### src/rtl/dac_bus_controller.sv
// DAC bus slave: register file, sample FIFO and rate-divided playback engine
// behind a bus_enable/acknowledge handshake with a level interrupt.
module dac_bus_controller #(
  parameter int DAC_W       = 16,
  parameter int FIFO_DEPTH  = 16,
  parameter int DEFAULT_DIV = 1133
) (
  input  logic             clk_clk,
  input  logic             rst_reset_n,
  input  logic [2:0]       bus_address,
  input  logic             bus_bus_enable,
  input  logic             bus_rw,
  input  logic [3:0]       bus_byte_enable,
  input  logic [31:0]      bus_write_data,
  output logic [31:0]      bus_read_data,
  output logic             bus_acknowledge,
  output logic             bus_irq,
  output logic [DAC_W-1:0] dac_data,
  output logic             dac_strobe
);
  localparam int AW = $clog2(FIFO_DEPTH);
  localparam int LW = AW + 1;

  localparam logic [2:0] REG_DATA   = 3'd0;
  localparam logic [2:0] REG_STATUS = 3'd1;
  localparam logic [2:0] REG_CTRL   = 3'd2;
  localparam logic [2:0] REG_DIV    = 3'd3;
  localparam logic [2:0] REG_THRESH = 3'd4;

  typedef enum logic [1:0] {IDLE, ACK, GAP} bus_state_t;

  bus_state_t        state, state_nxt;
  logic [31:0]       rd_q, rd_val;
  logic              enable, irq_en, underrun, overflow;
  logic [15:0]       divider, cnt;
  logic [8:0]        thresh;
  logic [DAC_W-1:0]  mem [FIFO_DEPTH];
  logic [AW-1:0]     wr_ptr, rd_ptr;
  logic [LW-1:0]     level;
  logic              unused_wdata;

  // Only the IDLE state samples a request; ACK and GAP make each transfer 3 cycles.
  wire access    = (state == IDLE) && bus_bus_enable;
  wire wr_en     = access && !bus_rw;
  wire push      = wr_en && (bus_address == REG_DATA) && (|bus_byte_enable);
  wire flush     = wr_en && (bus_address == REG_CTRL) && bus_byte_enable[0] && bus_write_data[2];
  wire clr_under = wr_en && (bus_address == REG_STATUS) && bus_byte_enable[1] && bus_write_data[11];
  wire clr_over  = wr_en && (bus_address == REG_STATUS) && bus_byte_enable[1] && bus_write_data[12];

  wire empty     = (level == '0);
  wire full      = (level == LW'(FIFO_DEPTH));
  wire tick      = enable && (cnt == 16'd0);
  wire pop       = tick && !empty && !flush;
  wire push_ok   = push && !full && !flush;

  assign unused_wdata    = ^bus_write_data;
  assign bus_acknowledge = (state == ACK);
  assign bus_read_data   = (state == ACK) ? rd_q : '0;

  always_comb begin
    // NOTE: every always_comb output gets a default first so no path infers a latch.
    state_nxt = state;
    case (state)
      IDLE:    if (bus_bus_enable) state_nxt = ACK;
      ACK:     state_nxt = GAP;
      GAP:     state_nxt = IDLE;
      default: state_nxt = IDLE;
    endcase
  end

  always_comb begin
    rd_val = '0;
    case (bus_address)
      REG_STATUS: begin
        rd_val[LW-1:0] = level;
        rd_val[9]      = empty;
        rd_val[10]     = full;
        rd_val[11]     = underrun;
        rd_val[12]     = overflow;
      end
      REG_CTRL:   rd_val[1:0]  = {irq_en, enable};
      REG_DIV:    rd_val[15:0] = divider;
      REG_THRESH: rd_val[8:0]  = thresh;
      default:    rd_val = '0;
    endcase
  end

  // NOTE: sequential state uses non-blocking assignments so all flops update together.
  always_ff @(posedge clk_clk or negedge rst_reset_n) begin
    if (!rst_reset_n) begin
      state <= IDLE;
      rd_q  <= '0;
    end else begin
      state <= state_nxt;
      if (access) rd_q <= bus_rw ? rd_val : '0;
    end
  end

  always_ff @(posedge clk_clk or negedge rst_reset_n) begin
    if (!rst_reset_n) begin
      enable   <= 1'b0;
      irq_en   <= 1'b0;
      divider  <= 16'(DEFAULT_DIV);
      thresh   <= 9'(FIFO_DEPTH / 2);
      underrun <= 1'b0;
      overflow <= 1'b0;
      bus_irq  <= 1'b0;
    end else begin
      if (wr_en && bus_address == REG_CTRL && bus_byte_enable[0])
        {irq_en, enable} <= bus_write_data[1:0];
      if (wr_en && bus_address == REG_DIV) begin
        if (bus_byte_enable[0]) divider[7:0]  <= bus_write_data[7:0];
        if (bus_byte_enable[1]) divider[15:8] <= bus_write_data[15:8];
      end
      if (wr_en && bus_address == REG_THRESH) begin
        if (bus_byte_enable[0]) thresh[7:0] <= bus_write_data[7:0];
        if (bus_byte_enable[1]) thresh[8]   <= bus_write_data[8];
      end
      // Sticky flags: a set in the same cycle as a clear wins.
      if (tick && empty)      underrun <= 1'b1;
      else if (clr_under)     underrun <= 1'b0;
      if (push && full)       overflow <= 1'b1;
      else if (clr_over)      overflow <= 1'b0;
      bus_irq <= irq_en && ((enable && (9'(level) <= thresh)) || underrun || overflow);
    end
  end

  always_ff @(posedge clk_clk or negedge rst_reset_n) begin
    if (!rst_reset_n) begin
      wr_ptr <= '0;
      rd_ptr <= '0;
      level  <= '0;
    end else if (flush) begin
      wr_ptr <= '0;
      rd_ptr <= '0;
      level  <= '0;
    end else begin
      if (push_ok) wr_ptr <= wr_ptr + 1'b1;
      if (pop)     rd_ptr <= rd_ptr + 1'b1;
      case ({push_ok, pop})
        2'b10:   level <= level + 1'b1;
        2'b01:   level <= level - 1'b1;
        default: level <= level;
      endcase
    end
  end

  // NOTE: the sample storage has no reset; the pointers and level define what is valid.
  always_ff @(posedge clk_clk) begin
    if (push_ok) mem[wr_ptr] <= bus_write_data[DAC_W-1:0];
  end

  // Disabled engine tracks DIVIDER continuously, so a new period applies at once.
  always_ff @(posedge clk_clk or negedge rst_reset_n) begin
    if (!rst_reset_n) begin
      cnt        <= 16'(DEFAULT_DIV);
      dac_data   <= '0;
      dac_strobe <= 1'b0;
    end else begin
      if (!enable || cnt == 16'd0) cnt <= divider;
      else                         cnt <= cnt - 1'b1;
      dac_strobe <= pop;
      if (pop) dac_data <= mem[rd_ptr];
    end
  end

endmodule

### config.mk
export PLATFORM = asap7
export DESIGN_NAME = dac_bus_controller
export DESIGN_NICKNAME = d
export VERILOG_FILES = /design/src/rtl/dac_bus_controller.sv
export SDC_FILE = /design/constraint.sdc
export NUM_CORES = 1
export LEC_CHECK = 0
export BUFFER_PORTS_ARGS = -buffer_cell BUFx2_ASAP7_75t_R
export CAP_MARGIN = 25
export CORE_AREA = 1.5 1.5 26.5 26.7
export CORNER = TC
export CTS_CLUSTER_SIZE = 40
export DETAILED_ROUTE_END_ITERATION = 16
export DIE_AREA = 0 0 28 28.2
export PLACE_DENSITY = 0.56
export SYNTH_ARGS = -nofsm -noshare
export SYNTH_HDL_FRONTEND = slang
export SYNTH_SLANG_ARGS = --single-unit
### constraint.sdc
# times in ps, capacitances in fF
create_clock -name clk_clk -period 720 [get_ports clk_clk]
set_clock_uncertainty 15 [all_clocks]
set_input_delay 36 -clock clk_clk [delete_from_list [all_inputs] [get_ports clk_clk]]
set_output_delay 36 -clock clk_clk [all_outputs]
set_load 0.5 [all_outputs]
==> flow_summary_export.csv, run 1 <==
group,metric,value,unit
synth,ys.flop_type,"DFFHQNx1",
worst_setup_path,arrival,577,ps
floorplan,die_width,28,um
worst_setup_path,reg2reg_to,"level[4]",
routing,vias,16390,
cts,h-tree-depth,1,
cts,cts_setup_buffers,0,
worst_setup_path,worstReg2RegStart,"cnt[0]",
floorplan,initial_core_util,39.8,%
cts,postCtsHoldBufs,68,
floorplan,die-area,790,sq um
pwr,power_leakage,250,nW
routing,wl,5.49,mm
worst_setup_path,end_kind,"flop",
worst_setup_path,critPathKind,"flop to flop",
worst_setup_path,worst-path-max-fanout,11,
floorplan,placementRows,92,
routing,wl_m4,335,um
cells_and_area,register_area,110,sq um
cts,cts_tree,"built",
routing,avgViaCountPerCell,7.60,
routing,firstDrtPassIters,4,
routing,wl_m2,2.41,mm
synth,synthDistinctLibCells,38,
floorplan,die_h,28.2,um
place,place.gp.congestion,0.556,
worst_setup_path,r2r_slack,201,ps
cells_and_area,multi_input_area,117,sq um
cells_and_area,syn_to_final_growth,6.94,%
cts,clk_latency,94,ps
timing,worst_pin_slew,223,ps
grt,grt-ovfl-total,0,
grt,grt_max_degree,121,
worst_setup_path,r2r_cells,10,
synth,syn_area,247,sq um
worst_setup_path,setup.worst_path.start_class,"flop",
cts,clk_pin_slew,17,ps
worst_setup_path,critPathRequiredTime,778,ps
cells_and_area,final_nets,2003,
synth,syn_area_per_cell,0.134,sq um
place,placedCellCount,2050,
grt,grt_pass1_wl,8.18,mm
grt,grt_pass1_vias,14400,
timing,period_needed,519,ps
synth,yosys-top-cells-area,"DFFHQNx1, DFFASRHQNx1, NAND2x1, OA21x2, OA211x2",
min_path,holdPathStages,3,
min_path,hp-class,"input pin to flop",
cts,cts_repair_resize_count,0,
min_path,hold_end,"divider[8]",
timing,setup_viol,0,
synth,synth_cells,1844,
timing,slew_headroom,30.2,%
cells_and_area,antennaDiodeCount,0,
cts,clockBufferDepth,3,
synth,yosys_warnings,1,
routing,wl_per_cell,2.54,um
timing,period_share,72.1,%
timing,rsz0062_at_grt,"no",
cts,clock-sinks,350,
pwr,power.density,5190,nW/um^2
synth,synth_top_area_cell,"DFFHQNx1",
pwr,vdd_drop_max,2490,uV
routing,drtIter0Drc,354,
routing,drc_errors,0,
routing,detail-route-antenna-nets,0,
min_path,min_from,"bus_write_data[8]",
timing,hold_violations,0,
cts,cts_buffers,21,
floorplan,core_area,620,sq um
timing,fmax,1930,MHz
synth,yosysSeqAreaShare,44.7,%
synth,ys_ff_latch,350,
synth,synthArstFlopShare,26.9,%
run,max_cap_viol_count,0,
timing,tns,0,ps
cells_and_area,drive_gt1_share,32.7,%
outcome,status,"finished, final reports clean",
synth,yosysTopAreaCellShare,30.2,%
grt,grt_usage,8.09,%
floorplan,io_pins,94,
cells_and_area,instances_no_fill,2157,
timing,drv_slew,0,
place,io_buffers,61,
cells_and_area,fillers,2985,
place,hpwl,3.27,mm
cells_and_area,final_cell_mix,"NAND2x1, DFFHQNx1, OA21x2",
routing,routed-wl-m3,2.63,mm
cts,clockRootBuffer,"BUFx8",
cells_and_area,mostFrequentLayoutCell,"NAND2x1",
## area by class of cell
class / count / share of cell area (%)
Multi-Input combinational cell: 1183 / 44.4
Clock inverter: 6 / 0.221
Timing Repair Buffer: 150 / 4.46
Clock buffer: 32 / 2.90
Sequential cell: 350 / 41.8
Tie cell: 110 / 1.82
Tap cell: 184 / 2.03
Inverter: 142 / 2.35
## metrics by stage
step | setup WS (ps) | cell area [sq um] | hold WS, ps | utilization (%) | total power, mW
final | 201 | 264 | 1.97 | 42.6 | 1.37
after global routing | 183 | 264 | 3.28 | 42.6 | 1.41
after CTS | 201 | 264 | 1.46 | 42.5 | 1.38
after detailed placement | 205 | 250 | 39.8 | 40.4 | 0.948
after global placement | 213 | 250 | 40.6 | 40.4 | 0.945
after floorplan | 250 | 252 | -5.67 | - | 0.923
## critical path, stage by stage, from the launching register on
cell         delay, ps
DFFASRHQNx1         72
AND5x1              60
AND4x1              50
AND4x1              77
AND3x1              49
INVx1               17
FAx1                36
INVx1               20
OR5x1               54
NAND3x1             19
AND3x1              27
## registers in the layout, summed over array words and instances (netlist names)
signal	flops
irq_en	1
level	5
bus_irq	1
thresh	9
dac_data	16
mem	256
overflow	1
dac_strobe	1
wr_ptr	4
state	2
enable	1
underrun	1
rd_q	16
rd_ptr	4
divider	16
cnt	16
## metal layers
metal,track usage (%),part of all wire [%],vias up
M1,-,-,6237
M2,20.4,44,9396
M3,16.5,48,655
M4,1.12,6.1,102
M5,1.27,2.0,0
M6,0,0,0
M7,0,0,-
## worst max-delay path by stage
| stage | from | to | cells after the start | slack, ps |
|---|---|---|---|---|
| after floorplan | state[1] | level[3] | 13 | 250 |
| after global placement | cnt[0] | level[4] | 10 | 213 |
| after detailed placement | cnt[0] | level[4] | 10 | 205 |
| after CTS | cnt[0] | level[4] | 10 | 201 |
| after global routing | cnt[0] | level[4] | 10 | 183 |
| final | cnt[0] | level[4] | 10 | 201 |
## cells by family (layout without fill, tap and decap cells)
| kind of cell | Yosys count | in the layout | synth area share [%] |
|---|---|---|---|
| DFF | 350 | 350 | 44.7 |
| xor gates and xnor gates | 21 | 21 | 1.36 |
| AOI/OAI and AO/OA | 568 | 568 | 24.3 |
| buffers and inverters | 309 | 330 | 7.78 |
| and+or+nand+nor | 592 | 592 | 21.7 |
| other | 2 | 110 | 0.0354 |
| adders and majority gates | 2 | 2 | 0.165 |
## synth_stat cells, drive strengths merged, types with 4 or more instances
master     number
AND2           44
AND3           19
AND4            9
AND5            8
AO21          132
BUF           167
DFFASRHQN      94
DFFHQN        256
INV           142
NAND2         323
NOR2          106
OA21          233
OA211         129
OA22           16
OAI21          38
OAI22          12
OR2             7
OR3            57
OR4            10
OR5             4
XNOR2          18
## report_power, final
group,switching (mW),internal [mW],total (mW)
sequential,0.0674,0.649,0.717
clock,0.208,0.224,0.432
combinational,0.0929,0.130,0.223
total,0.368,1.00,1.37
Note: power is estimated with default switching activity, not from simulation.
==> inputs of run 2 (changes only) <==
==> constraint.sdc (replaced) <==
# times in ps, capacitances in fF
create_clock -name clk_clk -period 500 [get_ports clk_clk]
set_clock_uncertainty 15 [all_clocks]
set_input_delay 25 -clock clk_clk [delete_from_list [all_inputs] [get_ports clk_clk]]
set_output_delay 25 -clock clk_clk [all_outputs]
set_load 0.5 [all_outputs]
==> run 2 against run 1 <==
Against the previous run: sequential power increased by 44%; cell count rose by 1.2%; count of clock-buffer cells in the layout rose by 2; worst setup slack got worse by 160 ps; global-route usage up 0.20 points; fmax is 13% higher; combinational power is 50% higher; design area rose by 1.2%; largest cell class unchanged.
==> flow_summary_export.csv, run 2 (synthesis gave the netlist of run 1 again) <==
group,metric,value,unit
outcome,status,"finished, final reports clean",
pwr,vdd_drop_max,2750,uV
cells_and_area,final_nets,2030,
routing,detail-route-antenna-nets,0,
floorplan,core_area,620,sq um
pwr,power.density,7500,nW/um^2
timing,worst_hold_slack,2.85,ps
cells_and_area,antennaDiodeCount,0,
cells_and_area,mostFrequentLayoutCell,"NAND2x1",
floorplan,die-area,790,sq um
cells_and_area,regMostFlops,"mem",
cts,clk_pin_slew,16,ps
timing,fmax,2170,MHz
routing,drc_errors,0,
pwr,total_power,2.00,mW
worst_setup_path,crit_path_end,"level[4]",
timing,setup_viol,0,
pwr,p_int,1.47,mW
routing,vias,16610,
timing,worst_pin_slew,259,ps
floorplan,die_h,28.2,um
timing,hold_violations,0,
cells_and_area,drive_gt1_share,33.6,%
floorplan,initial_core_util,39.8,%
pwr,switching_share,26.5,%
cts,h-tree-depth,1,
worst_setup_path,r2r_cells,10,
pwr,p_sw,531,uW
worst_setup_path,worstReg2RegStart,"cnt[0]",
place,io_buffers,61,
pwr,p_clk_share,32.1,%
pwr,comb_power_share,16.7,%
worst_setup_path,r2r_slack,40,ps
grt,grt-ovfl-total,0,
worst_setup_path,end_kind,"flop",
pwr,power_leakage,257,nW
routing,wl_m2,2.38,mm
cts,postCtsHoldBufs,78,
timing,drv_slew,0,
timing,period_share,92.0,%
cells_and_area,instances_no_fill,2183,
routing,firstDrtPassIters,4,
cts,clockRootBuffer,"BUFx8",
cts,cts_tree,"built",
cells_and_area,largest_reg_flops,256,
worst_setup_path,reg2reg_to,"level[4]",
grt,grt_usage,8.28,%
routing,wl,5.57,mm
run,max_cap_viol_count,0,
cells_and_area,syn_to_final_growth,8.19,%
timing,period_needed,460,ps
worst_setup_path,worst-path-max-fanout,5,
worst_setup_path,critPathKind,"flop to flop",
grt,grt_max_degree,121,
timing,tns,0,ps
cts,clk_latency,95,ps
floorplan,placementRows,92,
routing,wl_per_cell,2.55,um
place,pre_cts_slack,46.3,ps
worst_setup_path,arrival,516,ps
floorplan,die_width,28,um
grt,grt_pass1_wl,8.39,mm
min_path,hp-class,"input pin to flop",
cts,cts_setup_buffers,0,
place,placedCellCount,2068,
place,hpwl,3.37,mm
place,place.gp.congestion,0.555,
routing,wl_m4,357,um
worst_setup_path,cp-startpoint,"cnt[0]",
cells_and_area,final_cell_mix,"NAND2x1, DFFHQNx1, OA21x2",
routing,drtIter0Drc,431,
floorplan,io_pins,94,
pwr,seqPwrFrac,51.3,%
grt,grt_pass1_vias,14660,
cts,clock-sinks,350,
cts,cts_buffers,21,
worst_setup_path,critPathRequiredTime,556,ps
timing,rsz0062_at_grt,"no",
timing,slew_headroom,19.2,%
cts,clockBufferDepth,3,
timing,setup_slack,39.8,ps
routing,avgViaCountPerCell,7.61,
cts,cts_repair_resize_count,0,
routing,routed-wl-m3,2.71,mm
worst_setup_path,setup.worst_path.start_class,"flop",
==> run 2: worst min path at each step <==
stage / start / to / slack, ps / cells past startpoint
2_1_floorplan: rst_reset_n / cnt[0] / -17 / 0
3_3_place_gp: rst_reset_n / dac_data[6] / 33 / 1
3_5_place_dp: rst_reset_n / dac_data[6] / 32 / 1
4_1_cts: bus_byte_enable[0] / enable / 0.7 / 5
5_1_grt: bus_write_data[3] / thresh[3] / 2 / 4
6_report: bus_write_data[7] / divider[7] / 3 / 4
==> run 2: critical path, stage by stage, from the launching register on <==
cell         delay (ps)
DFFASRHQNx1          71
AND5x1               58
AND4x1               48
AND4x1               39
AND3x1               37
INVx1                17
FAx1                 35
INVx1                19
OR5x1                53
NAND3x1              19
AND3x1               27
==> run 2: power by group through the flow <==
| stage | registers, mW | logic, mW | clock network [mW] |
|---|---|---|---|
| after global placement | 1.05 | 0.316 | 0 |
| final | 1.03 | 0.334 | 0.643 |
| after global routing | 1.03 | 0.352 | 0.672 |
| after floorplan | 1.03 | 0.294 | 0 |
| after detailed placement | 1.05 | 0.318 | 0 |
| after CTS | 1.03 | 0.334 | 0.648 |
==> run 2: cell type report <==
| cell class | count | area (sq um) |
|---|---|---|
| sequential | 350 | 110 |
| tie | 110 | 4.81 |
| inverter | 142 | 6.21 |
| timing repair buffer | 177 | 14.5 |
| clock inverter | 3 | 0.306 |
| fill | 2998 | 353 |
| multi-input combinational | 1183 | 117 |
| tap | 184 | 5.37 |
| clock buffer | 34 | 8.30 |
==> run 2: metrics by stage <==
stage                     utilization [%]  cell area [sq um]
after global placement               40.8                253
after floorplan                         -                252
after CTS                            43.1                267
final                                43.1                267
after global routing                 43.1                267
after detailed placement             40.8                253
==> run 2: layer usage <==
layer	share of wire [%]	up-vias	track usage [%]
M1	-	6289	-
M2	43	9533	20.5
M3	49	685	17.1
M4	6.4	103	1.15
M5	2.3	0	1.38
M6	0	0	0
M7	0	-	0
